--- src/rtl/acc_sysreg_file.sv ---
// Accumulator file (16 x 32) plus eight system registers: status/flags, free-running
// cycle, retire and accumulator-write counters, two scratch registers and a constant ID.
module acc_sysreg_file (
   input  logic        clk_i_arf,
   input  logic        rst_i_arf,
   input  logic [4:0]  acc_wen_vctr_i_arf,
   input  logic [31:0] acc_wdata_i_arf,
   input  logic        sys_wen_i_arf,
   input  logic [2:0]  sys_waddr_i_arf,
   input  logic [31:0] sys_wdata_i_arf,
   input  logic        cc_wen_i_arf,
   input  logic [1:0]  rslt_cc_i_arf,
   input  logic        retire_i_arf,
   output logic [31:0] acc00_o_arf,
   output logic [31:0] acc01_o_arf,
   output logic [31:0] acc02_o_arf,
   output logic [31:0] acc03_o_arf,
   output logic [31:0] acc04_o_arf,
   output logic [31:0] acc05_o_arf,
   output logic [31:0] acc06_o_arf,
   output logic [31:0] acc07_o_arf,
   output logic [31:0] acc08_o_arf,
   output logic [31:0] acc09_o_arf,
   output logic [31:0] acc10_o_arf,
   output logic [31:0] acc11_o_arf,
   output logic [31:0] acc12_o_arf,
   output logic [31:0] acc13_o_arf,
   output logic [31:0] acc14_o_arf,
   output logic [31:0] acc15_o_arf,
   output logic [31:0] sysreg00_o_arf,
   output logic [31:0] sysreg01_o_arf,
   output logic [31:0] sysreg02_o_arf,
   output logic [31:0] sysreg03_o_arf,
   output logic [31:0] sysreg04_o_arf,
   output logic [31:0] sysreg05_o_arf,
   output logic [31:0] sysreg06_o_arf,
   output logic [31:0] sysreg07_o_arf
);

   localparam logic [2:0]  AddrStatus  = 3'd0;
   localparam logic [2:0]  AddrCycLo   = 3'd1;
   localparam logic [2:0]  AddrCycHi   = 3'd2;
   localparam logic [2:0]  AddrRetire  = 3'd3;
   localparam logic [2:0]  AddrScr0    = 3'd4;
   localparam logic [2:0]  AddrScr1    = 3'd5;
   localparam logic [2:0]  AddrAccWr   = 3'd6;
   localparam logic [31:0] IdValue     = 32'h0000_0001;

   logic [31:0] acc_q [16];
   logic        zero_q, zero_d;
   logic        ovf_q, ovf_d;
   logic        sticky_q, sticky_d;
   logic        cen_q, cen_d;
   logic [31:0] cyc_lo_q, cyc_lo_d;
   logic [31:0] cyc_hi_q, cyc_hi_d;
   logic [31:0] retire_q, retire_d;
   logic [31:0] scr0_q, scr0_d;
   logic [31:0] scr1_q, scr1_d;
   logic [31:0] accwr_q, accwr_d;

   logic acc_we;
   logic wr_status, wr_cyc_lo, wr_cyc_hi, wr_retire, wr_scr0, wr_scr1, wr_accwr;
   logic lo_carry;

   assign acc_we    = acc_wen_vctr_i_arf[4];
   assign wr_status = sys_wen_i_arf && (sys_waddr_i_arf == AddrStatus);
   assign wr_cyc_lo = sys_wen_i_arf && (sys_waddr_i_arf == AddrCycLo);
   assign wr_cyc_hi = sys_wen_i_arf && (sys_waddr_i_arf == AddrCycHi);
   assign wr_retire = sys_wen_i_arf && (sys_waddr_i_arf == AddrRetire);
   assign wr_scr0   = sys_wen_i_arf && (sys_waddr_i_arf == AddrScr0);
   assign wr_scr1   = sys_wen_i_arf && (sys_waddr_i_arf == AddrScr1);
   assign wr_accwr  = sys_wen_i_arf && (sys_waddr_i_arf == AddrAccWr);

   // A software write to CYCLE_LO swallows the carry that would otherwise ripple into HI.
   assign lo_carry = cen_q && (cyc_lo_q == 32'hFFFF_FFFF) && !wr_cyc_lo;

   always_comb begin
      zero_d   = zero_q;
      ovf_d    = ovf_q;
      sticky_d = sticky_q;
      cen_d    = cen_q;
      if (wr_status) begin
         cen_d = sys_wdata_i_arf[8];
         if (!sys_wdata_i_arf[2]) sticky_d = 1'b0;
      end
      if (cc_wen_i_arf) begin
         zero_d = rslt_cc_i_arf[0];
         ovf_d  = rslt_cc_i_arf[1];
         if (rslt_cc_i_arf[1]) sticky_d = 1'b1;
      end
   end

   // Counters advance on the CEN in effect before this edge, so a STATUS write lands late.
   always_comb begin
      cyc_lo_d = wr_cyc_lo ? sys_wdata_i_arf : cyc_lo_q + {31'd0, cen_q};
      cyc_hi_d = wr_cyc_hi ? sys_wdata_i_arf : cyc_hi_q + {31'd0, lo_carry};
      retire_d = wr_retire ? sys_wdata_i_arf : retire_q + {31'd0, cen_q && retire_i_arf};
      accwr_d  = wr_accwr  ? sys_wdata_i_arf : accwr_q + {31'd0, cen_q && acc_we};
      scr0_d   = wr_scr0   ? sys_wdata_i_arf : scr0_q;
      scr1_d   = wr_scr1   ? sys_wdata_i_arf : scr1_q;
   end

   always_ff @(posedge clk_i_arf) begin
      if (rst_i_arf) begin
         for (int i = 0; i < 16; i++) acc_q[i] <= '0;
      end else if (acc_we) begin
         acc_q[acc_wen_vctr_i_arf[3:0]] <= acc_wdata_i_arf;
      end
   end

   always_ff @(posedge clk_i_arf) begin
      if (rst_i_arf) begin
         zero_q   <= 1'b0;
         ovf_q    <= 1'b0;
         sticky_q <= 1'b0;
         cen_q    <= 1'b1;
         cyc_lo_q <= '0;
         cyc_hi_q <= '0;
         retire_q <= '0;
         scr0_q   <= '0;
         scr1_q   <= '0;
         accwr_q  <= '0;
      end else begin
         zero_q   <= zero_d;
         ovf_q    <= ovf_d;
         sticky_q <= sticky_d;
         cen_q    <= cen_d;
         cyc_lo_q <= cyc_lo_d;
         cyc_hi_q <= cyc_hi_d;
         retire_q <= retire_d;
         scr0_q   <= scr0_d;
         scr1_q   <= scr1_d;
         accwr_q  <= accwr_d;
      end
   end

   assign acc00_o_arf = acc_q[0];
   assign acc01_o_arf = acc_q[1];
   assign acc02_o_arf = acc_q[2];
   assign acc03_o_arf = acc_q[3];
   assign acc04_o_arf = acc_q[4];
   assign acc05_o_arf = acc_q[5];
   assign acc06_o_arf = acc_q[6];
   assign acc07_o_arf = acc_q[7];
   assign acc08_o_arf = acc_q[8];
   assign acc09_o_arf = acc_q[9];
   assign acc10_o_arf = acc_q[10];
   assign acc11_o_arf = acc_q[11];
   assign acc12_o_arf = acc_q[12];
   assign acc13_o_arf = acc_q[13];
   assign acc14_o_arf = acc_q[14];
   assign acc15_o_arf = acc_q[15];

   assign sysreg00_o_arf = {23'd0, cen_q, 5'd0, sticky_q, ovf_q, zero_q};
   assign sysreg01_o_arf = cyc_lo_q;
   assign sysreg02_o_arf = cyc_hi_q;
   assign sysreg03_o_arf = retire_q;
   assign sysreg04_o_arf = scr0_q;
   assign sysreg05_o_arf = scr1_q;
   assign sysreg06_o_arf = accwr_q;
   assign sysreg07_o_arf = IdValue;

endmodule
--- config.mk ---
export PLATFORM = asap7
export DESIGN_NAME = acc_sysreg_file
export DESIGN_NICKNAME = d
export VERILOG_FILES = /design/src/rtl/acc_sysreg_file.sv
export SDC_FILE = /design/constraint.sdc
export NUM_CORES = 1
export LEC_CHECK = 0
export CORE_MARGIN = 1
export CORE_UTILIZATION = 49
export CORNER = TC
export CTS_BUF_LIST = BUFx4_ASAP7_75t_R
export DETAILED_ROUTE_END_ITERATION = 6
export DONT_BUFFER_PORTS = 1
export GPL_ROUTABILITY_DRIVEN = 0
export PLACE_DENSITY = 0.69
export RECOVER_POWER = 100
export SYNTH_ARGS = -nofsm -noshare
export SYNTH_HDL_FRONTEND = slang
export SYNTH_SLANG_ARGS = --single-unit
--- constraint.sdc ---
# times in ps, capacitances in fF
create_clock -name clk_i_arf -period 330 [get_ports clk_i_arf]
set_input_delay 99 -clock clk_i_arf [delete_from_list [all_inputs] [get_ports clk_i_arf]]
set_output_delay 99 -clock clk_i_arf [all_outputs]
set_load 3 [all_outputs]
==> flow_metrics.env, run 1 <==
export IMPL_grt_max_degree=167
export IMPL_final_layout_size_suffix_gt1_share_pct=36.67
export IMPL_synth_yosys_warnings=1
export IMPL_coreArea_um2=935.8
export IMPL_power_frac_seq_pct=52.4
export IMPL_fin_nets=4038
export IMPL_holdCritStartpoint="acc_wen_vctr_i_arf[1]"
export IMPL_synth_cell_types=36
export IMPL_p_leak_nw=528.2
export IMPL_dp_slack_ps=-28.90
export IMPL_critPathKind="reg2reg"
export IMPL_finalCritPeriodShare_pct=109.3
export IMPL_crit_family="simple AND/OR/NAND/NOR gates"
export IMPL_insertion_delay_ps=122
export IMPL_drc_errors=0
export IMPL_clk_path_buf_depth=3
export IMPL_internal_power_mw=3.748
export IMPL_worstPathMaxFanout=8
export IMPL_wl_m3_um=7164
export IMPL_slew_headroom_pct=3.460
export IMPL_cts_sink_count=708
export IMPL_outcome="finished, violations left"
export IMPL_avgSynthCellArea_um2=0.1238
export IMPL_vias=37240
export IMPL_ant_nets=0
export IMPL_first_global_vias=30540
export IMPL_slowest_stage="OR5x1"
export IMPL_die_w_um=32.73
export IMPL_grt_pass1_wl_um=20700
export IMPL_routed_via_density=8.616
export IMPL_max_stage_delay_ps=60
export IMPL_ys_seq_area_share_pct=44.61
export IMPL_critPathArrivalTime_ps=472
export IMPL_firstDrtPassIters=5
export IMPL_reg2reg_depth=7
export IMPL_fin_util_pct=54.36
export IMPL_ios=847
export IMPL_hpwlAfterDp_um=10080
export IMPL_cp_end_kind="flop"
export IMPL_syn_cell_area_um2=462.8
export IMPL_violations="negative setup slack"
export IMPL_max_freq_mhz=2773
export IMPL_hold_path_end="acc_q[10][22]"
export IMPL_synth_seq_cells=708
export IMPL_synthTopCellsByArea="DFFHQNx1 (45%), OA21x2 (11%), AO32x1 (8.6%)"
export IMPL_numPortBuffers=0
export IMPL_setup_worst_path_start="sysreg01_o_arf[13]"
export IMPL_netlist_area_leader_share_pct=44.61
export IMPL_wirelength_um=15140
export IMPL_maxCapViolCount=0
export IMPL_p_comb_share_pct=10.0
export IMPL_ff2ff_setup_slack_ps=-31
export IMPL_switching_power_mw=1.329
export IMPL_clock_skew_ps=9.997
export IMPL_path_cells="OR4x1 -> OR5x1 -> OR5x1 -> BUFx6f -> OR3x2 -> OR2x2 -> AO32x1"
export IMPL_drv_slew=0
export IMPL_hold_class="in2reg"
export IMPL_power_mw=5.078
export IMPL_whs_path_depth=2
export IMPL_overflow=0
export IMPL_start_util_pct=49.45
export IMPL_syn_inst=3738
export IMPL_setup_worst_path_start_class="flop"
export IMPL_final_setup_viol_count=114
export IMPL_vdd_drop_max_mv=3.003
export IMPL_grt_usage_pct=16.01
export IMPL_layout_commonest_cell="DFFHQNx1"
export IMPL_dp_cells=3888
export IMPL_rsz0062_at_grt="true"
export IMPL_r2r_end="sysreg02_o_arf[29]"
export IMPL_wl_per_cell_um=3.503
export IMPL_cts_made_buffers=120
export IMPL_cp_common_cell="OR5x1"
export IMPL_worst_pin_slew_ps=308.9
export IMPL_fin_crit_ps=360.6
export IMPL_drt_initial_drc_count=1128
export IMPL_diodes=0
export IMPL_dr_wl_m4_um=2841
export IMPL_synth_largest_area_cell="DFFHQNx1"
export IMPL_cp_buffers_inverters=1
export IMPL_hold_viol=0
export IMPL_whs_ps=9.731
export IMPL_rows=113
export IMPL_layoutNonFillerInstCount=4322
export IMPL_powerDensity_nw_per_um2=9983
export IMPL_clockPowerShare_pct=37.6
export IMPL_cts_clk_slew_worst_paths_ps=18
export IMPL_cts_tree="done"
export IMPL_die_y_um=32.73
export IMPL_critPathRequiredTime_ps=442
export IMPL_h_tree_depth=3
export IMPL_most_common_layout_cells="DFFHQNx1 (707), INVx1 (679), OA21x2 (487)"
export IMPL_layout_setup_ws_ps=-30.60
export IMPL_syn2layout_area_growth_pct=9.918
export IMPL_cts_root_buf="BUFx4"
export IMPL_wl_m2_um=4377
export IMPL_top_layer="M6"
export IMPL_dieArea_um2=1071
export IMPL_rr_startpoint="sysreg01_o_arf[13]"
export IMPL_swShare_pct=26.18
-- synthesized netlist by cell type (all sizes together) --
master  number
TIEHI        1
AND2        70
OA31         1
XOR2         1
OAI22        1
OA211       76
OA21       487
AO21       121
AOI21       11
AO32       343
NAND3        2
TIELO        1
AND4        15
BUF        407
NOR2        34
AND3        43
OAI21      164
AO31         2
XNOR2       43
OR4         54
NAND2      122
AO221        7
AO22        11
OR5         22
AND5         6
OR3        158
DFFHQN     708
INV        791
NOR3         7
OR2         29
-- repair_timing --
action,CTS,global route
setup buffers,30,117
pin swaps,18,55
hold buffers,83,14
resized for setup,104,143
hold endpoints to repair,671,44
gates cloned,0,1
endpoints found under the setup margin,117,184
-- power groups by stage --
stage	clock network (mW)	registers, mW	logic [mW]
final	1.91	2.66	0.509
after global routing	2.00	2.66	0.524
after CTS	1.90	2.66	0.488
after detailed placement	0	2.75	0.397
after global placement	0	2.75	0.395
after floorplan	0	2.75	0.391
-- cell families after synthesis --
family | after synthesis | synth area share (%)
compound gates | 1224 | 28.71
xor+xnor | 44 | 1.531
buf+inv | 1198 | 13.97
flops | 708 | 44.61
other cells | 2 | 0.01890
simple gates | 562 | 11.17
-- sequential cells by signal, summed over array words and instances (netlist names), 32 cells and up --
signal and count:
sysreg02_o_arf 32, sysreg04_o_arf 32, sysreg06_o_arf 32, sysreg01_o_arf 32, acc_q 512, sysreg03_o_arf 32, sysreg05_o_arf 32
-- how the worst max path moves through the flow --
stage                                     to  cells after the start
final                     sysreg02_o_arf[29]                      7
after global placement    sysreg02_o_arf[29]                      7
after detailed placement  sysreg02_o_arf[29]                      7
after floorplan           sysreg02_o_arf[18]                      8
after global routing       sysreg00_o_arf[8]                      4
after CTS                  sysreg00_o_arf[8]                      4
-- final cells by class --
type	instances	area, um^2
well taps	283	8.252
flip-flops and latches	708	206.5
fillers	4794	427.1
clock inverters	29	2.172
repair buffers	448	41.36
tie cells	60	2.624
clock buffers	173	17.66
inverters	791	37.66
multi-input cells	1830	192.5
-- per-layer routing --
metal / GRT usage [%] / up-vias
M2: 32.08 / 19930
M7: 0 / -
M6: 0 / 0
M3: 32.18 / 3656
M1: - / 12920
M4: 9.915 / 732
M5: 4.422 / 9
-- metrics by stage --
stage,cell area [um^2],TNS [ps]
2_1_floorplan,465.8,-594.1
3_3_place_gp,467.7,-390.4
3_5_place_dp,467.7,-574.1
4_1_cts,498.3,-487.0
5_1_grt,508.7,-1231
6_report,508.7,-1191
(Power assumes the default switching activity.)
==> inputs of run 2 (changes only) <==
- GPL_TIMING_DRIVEN: not set -> 0
==> run 2 against run 1 <==
Effect of this change:
- the run still ends with negative setup slack unresolved
- register-to-register slack lost 7 ps
- hold slack lost 0.43 ps
- sequential power is essentially flat
- sequential share of layout area fell by 0.50 points
- routed wire length is 10% higher
- core utilization increased by 0.70 points
- global-route usage grew 1.7 points
- clock-buffer cell count rose by 2
- combinational power grew 9.8%
- critical path type unchanged
- critical endpoint is now sysreg02_o_arf[18]
- clock skew grew 2.4 ps
- sequential cell count unchanged
- power is 1.9% higher
- highest routed layer is now M7
==> flow_metrics.env, run 2 (synthesis gave the netlist of run 1 again) <==
export IMPL_critPathKind="reg2reg"
export IMPL_rows=113
export IMPL_most_common_layout_cells="DFFHQNx1 (700), INVx1 (698), BUFx2 (502)"
export IMPL_h_tree_depth=3
export IMPL_rsz0062_at_grt="true"
export IMPL_whs_ps=9.305
export IMPL_max_stage_delay_ps=62
export IMPL_p_leak_nw=518.2
export IMPL_slew_headroom_pct=68.29
export IMPL_setup_worst_path_start="sysreg01_o_arf[17]"
export IMPL_ant_nets=0
export IMPL_clock_skew_ps=12.35
export IMPL_die_w_um=32.73
export IMPL_hold_class="in2reg"
export IMPL_grt_pass1_wl_um=22400
export IMPL_cp_end_kind="flop"
export IMPL_critical_path_endpoint="sysreg02_o_arf[18]"
export IMPL_drt_initial_drc_count=1035
export IMPL_routed_via_density=8.517
export IMPL_wl_per_cell_um=3.703
export IMPL_final_setup_viol_count=83
export IMPL_cts_made_buffers=121
export IMPL_wl_m2_um=4729
export IMPL_syn2layout_area_growth_pct=11.34
export IMPL_hpwlAfterDp_um=11950
export IMPL_reg2reg_depth=8
export IMPL_dr_wl_m4_um=3214
export IMPL_fin_nets=4212
export IMPL_wl_m3_um=7635
export IMPL_die_y_um=32.73
export IMPL_cp_common_cell="OR5x1"
export IMPL_ios=847
export IMPL_critPathArrivalTime_ps=479
export IMPL_rr_startpoint="sysreg01_o_arf[17]"
export IMPL_setup_tns_ps=-1371
export IMPL_r2r_end="sysreg02_o_arf[18]"
export IMPL_final_area_um2=515.3
export IMPL_hold_viol=0
export IMPL_outcome="finished, violations left"
export IMPL_layout_commonest_cell="DFFHQNx1"
export IMPL_coreArea_um2=935.8
export IMPL_critPathRequiredTime_ps=441
export IMPL_fin_util_pct=55.06
export IMPL_cts_root_buf="BUFx4"
export IMPL_top_register="acc_q"
export IMPL_grt_max_degree=18
export IMPL_overflow=0
export IMPL_path_cells="OR4x2 -> OR5x1 -> OR5x1 -> BUFx6f -> BUFx12f -> OR4x1 -> NAND2x1 -> AO32x1"
export IMPL_clk_path_buf_depth=3
export IMPL_diodes=0
export IMPL_layout_setup_ws_ps=-38.04
export IMPL_powerDensity_nw_per_um2=10050
export IMPL_vdd_drop_max_mv=3.126
export IMPL_worst_pin_slew_ps=101.5
export IMPL_final_layout_size_suffix_gt1_share_pct=39.18
export IMPL_first_global_vias=31980
export IMPL_firstDrtPassIters=6
export IMPL_start_util_pct=49.45
export IMPL_setup_worst_path_start_class="flop"
export IMPL_ff2ff_setup_slack_ps=-38
export IMPL_drv_slew=0
export IMPL_vias=38380
export IMPL_cts_tree="done"
export IMPL_slowest_stage="OR5x1"
export IMPL_dieArea_um2=1071
export IMPL_maxCapViolCount=0
export IMPL_cts_clk_slew_worst_paths_ps=19
export IMPL_cts_sink_count=708
export IMPL_largest_reg_flops=512
export IMPL_insertion_delay_ps=124
export IMPL_worstPathMaxFanout=6
export IMPL_drc_errors=0
export IMPL_violations="negative setup slack"
export IMPL_finalCritPeriodShare_pct=111.5
export IMPL_grt_usage_pct=17.73
export IMPL_place_area_um2=474.1
export IMPL_max_freq_mhz=2717
export IMPL_fin_crit_ps=368.0
export IMPL_wirelength_um=16690
export IMPL_numPortBuffers=0
run 2: cell types whose count changed in the layout (fill, tap and decap cells not counted), sizes merged:
cell / change
BUF: +175
INV: +11
CKINVDC: -1
run 2: cell type report:
| type | count | area, um^2 |
|---|---|---|
| Clock buffer | 175 | 17.86 |
| Fill cell | 5014 | 420.5 |
| Sequential cell | 708 | 206.6 |
| Timing Repair Buffer | 216 | 17.90 |
| Tie cell | 60 | 2.624 |
| Clock inverter | 39 | 2.449 |
| Buffer | 405 | 30.53 |
| Inverter | 791 | 36.70 |
| Multi-Input combinational cell | 1830 | 192.4 |
| Tap cell | 283 | 8.252 |
run 2: metrics by stage:
stage / power, mW / std cells / setup slack (ps)
after floorplan: 3.145 / 3796 / -31.61
after global placement: 3.238 / 4079 / -61.41
after detailed placement: 3.240 / 4079 / -63.33
after CTS: 5.133 / 4431 / -38.01
after global routing: 5.266 / 4507 / -40.11
final: 5.177 / 4507 / -38.04
run 2: worst min path at each step:
| stage | from | endpoint | depth (start not counted) |
|---|---|---|---|
| finish | acc_wdata_i_arf[30] | acc_q[12][30] | 2 |
| CTS | sys_wdata_i_arf[5] | sysreg02_o_arf[5] | 2 |
| global route | sys_wdata_i_arf[30] | sysreg01_o_arf[30] | 2 |
| floorplan | sticky_q | sticky_q | 3 |
| detailed placement | sticky_q | sticky_q | 3 |
| global placement | sticky_q | sticky_q | 3 |
run 2: routing by layer:
metal | track usage [%] | part of all wire, % | vias to the layer above
M1 | - | - | 13270
M2 | 33.98 | 28 | 20270
M3 | 34.40 | 46 | 3985
M4 | 12.08 | 19 | 831
M5 | 6.951 | 6.3 | 26
M6 | 0.2129 | 0.26 | 2
M7 | 0.08282 | 0.048 | -
run 2: worst max-delay path: cells and delay by family, from the launching register on:
kind / cells / cell delay (ps)
and+or+nand+nor: 5 / 219
DFF: 1 / 55
buffers and inverters: 2 / 51
AOI/OAI and AO/OA: 1 / 25
run 2: what timing repair did:
action,CTS,global route
setup buffers,63,53
endpoints found under the hold margin,348,76
pin swaps,40,33
cloned,3,0
resized for setup,87,112
hold buffers,73,29
endpoints found under the setup margin,109,171
run 2: power breakdown:
group	internal, mW	switching (mW)
logic	0.190	0.368
clock network	0.965	0.990
registers	2.63	0.0376
==> inputs of run 3 (changes only) <==
- GPL_TIMING_DRIVEN: 0 -> 1
- RECOVER_POWER: 100 -> not set
==> run 3 against run 2 <==
Effect of this change:
- the run still ends with negative setup slack unresolved
- combinational power decreased by 8.2%
- critical path depth shrank 1
- largest power group unchanged
- cell count fell by 4.1%
- largest cell class unchanged
==> flow_metrics.env, run 3 (synthesis gave the netlist of run 1 again) <==
export IMPL_outcome="finished, violations left"
export IMPL_violations="negative setup slack"
export IMPL_clk_path_buf_depth=3
export IMPL_cts_clk_slew_worst_paths_ps=18
export IMPL_critPathKind="reg2reg"
export IMPL_max_freq_mhz=2785
export IMPL_clock_skew_ps=10.44
export IMPL_swShare_pct=26.14
export IMPL_dieArea_um2=1071
export IMPL_vdd_drop_max_mv=3.007
export IMPL_drt_initial_drc_count=1068
export IMPL_final_area_um2=511.4
export IMPL_fin_nets=4038
export IMPL_layout_commonest_cell="DFFHQNx1"
export IMPL_place_area_um2=467.7
export IMPL_vias=37090
export IMPL_fillers=4763
export IMPL_fin_crit_ps=359.0
export IMPL_ios=847
export IMPL_firstDrtPassIters=5
export IMPL_worstPathMaxFanout=8
export IMPL_setup_tns_ps=-681.3
export IMPL_cp_end_kind="flop"
export IMPL_rows=113
export IMPL_grt_max_degree=167
export IMPL_start_util_pct=49.45
export IMPL_cts_made_buffers=120
export IMPL_dp_slack_ps=-28.90
export IMPL_syn2layout_area_growth_pct=10.49
export IMPL_critPathArrivalTime_ps=471
export IMPL_overflow=0
export IMPL_whs_ps=5.281
export IMPL_h_tree_depth=3
export IMPL_first_global_vias=30540
export IMPL_drv_slew=0
export IMPL_slew_headroom_pct=2.416
export IMPL_hpwlAfterDp_um=10080
export IMPL_numPortBuffers=0
export IMPL_drc_errors=0
export IMPL_grt_pass1_wl_um=20700
export IMPL_dr_wl_m4_um=2935
export IMPL_hold_viol=0
export IMPL_slowest_stage="OR5x1"
export IMPL_switching_power_mw=1.328
export IMPL_wl_per_cell_um=3.501
export IMPL_power_frac_seq_pct=52.4
export IMPL_maxCapViolCount=0
export IMPL_final_layout_size_suffix_gt1_share_pct=36.72
export IMPL_internal_power_mw=3.752
export IMPL_p_comb_share_pct=10.1
export IMPL_ant_nets=0
export IMPL_largest_reg_flops=512
export IMPL_cts_sink_count=708
export IMPL_top_register="acc_q"
export IMPL_finalCritPeriodShare_pct=108.8
export IMPL_insertion_delay_ps=123
export IMPL_layout_setup_ws_ps=-29.03
export IMPL_die_w_um=32.73
export IMPL_worst_pin_slew_ps=312.3
export IMPL_powerDensity_nw_per_um2=9937
export IMPL_path_cells="OR4x1 -> OR5x1 -> OR5x1 -> BUFx6f -> OR3x2 -> OR2x2 -> AO32x1"
export IMPL_wirelength_um=15130
export IMPL_diodes=0
export IMPL_grt_usage_pct=16.01
export IMPL_setup_worst_path_start_class="flop"
export IMPL_hold_class="in2reg"
export IMPL_max_stage_delay_ps=60
export IMPL_power_mw=5.081
export IMPL_wl_m2_um=4290
export IMPL_cp_common_cell="OR5x1"
export IMPL_cts_root_buf="BUFx4"
export IMPL_routed_via_density=8.582
export IMPL_most_common_layout_cells="DFFHQNx1 (707), INVx1 (677), OA21x2 (487)"
export IMPL_final_setup_viol_count=63
export IMPL_rsz0062_at_grt="true"
export IMPL_coreArea_um2=935.8
export IMPL_die_y_um=32.73
export IMPL_p_leak_nw=536.2
export IMPL_cts_tree="done"
export IMPL_critPathRequiredTime_ps=442
export IMPL_clockPowerShare_pct=37.5
export IMPL_wl_m3_um=7158
## run 3: cell count changes in the layout (fill, tap and decap cells not counted), sizes merged
cell     before  now
BUF         796  621
CKINVDC       0    1
INV         830  819
## run 3: final cells by class
class                      instances  area (um^2)  share of cell area (%)
sequential                       708        206.5                   40.38
tap                              283        8.252                   1.614
clock buffer                     173        17.66                   3.453
multi-input combinational       1830        192.5                   37.64
inverter                         791        37.73                   7.379
clock inverter                    29        2.172                  0.4248
timing repair buffer             448        43.96                   8.596
tie                               60        2.624                  0.5132
## run 3: stage by stage
| step | util [%] | cells |
|---|---|---|
| 2_1_floorplan | - | 3796 |
| 6_report | 54.64 | 4322 |
| 3_3_place_gp | 49.98 | 3888 |
| 5_1_grt | 54.64 | 4322 |
| 3_5_place_dp | 49.98 | 3888 |
| 4_1_cts | 53.24 | 4203 |
## run 3: final timing paths
kind | startpoint | end | slack [ps] | cells after the start
worst min register to register | acc_q[2][16] | acc_q[2][16] | 67 | 2
worst min-delay path | acc_wen_vctr_i_arf[1] | acc_q[10][22] | 5 | 2
worst max register to register | sysreg01_o_arf[13] | sysreg02_o_arf[29] | -29 | 7
worst max-delay path | sysreg01_o_arf[13] | sysreg02_o_arf[29] | -29 | 7
## run 3: worst max-delay path, delay by kind of cell, from the launching register on
kind	cells	cell delay, ps
compound gates	1	27
buf+inv	1	32
simple gates	5	232
flops	1	57
## run 3: power groups by stage
stage               Combinational (mW)  Clock (mW)  Sequential (mW)
floorplan                        0.391           0             2.75
global placement                 0.395           0             2.75
detailed placement               0.397           0             2.75
CTS                              0.488        1.90             2.66
global route                     0.529        2.00             2.66
finish                           0.513        1.91             2.66
## run 3: layer usage
| metal | vias up | share of wire [%] | global-route usage, % |
|---|---|---|---|
| M3 | 3854 | 47 | 32.18 |
| M4 | 703 | 19 | 9.915 |
| M6 | 0 | 0.053 | 0 |
| M2 | 19610 | 28 | 32.08 |
| M7 | - | 0 | 0 |
| M1 | 12920 | - | - |
| M5 | 10 | 4.9 | 4.422 |
## run 3: timing repair
item                                   in CTS  in global routing
pin swaps                                  18                 55
resized for setup                         104                143
setup buffers                              30                117
setup endpoints to repair                 117                184
endpoints found under the hold margin     671                 44
hold buffers                               83                 14
gates cloned                                0                  1
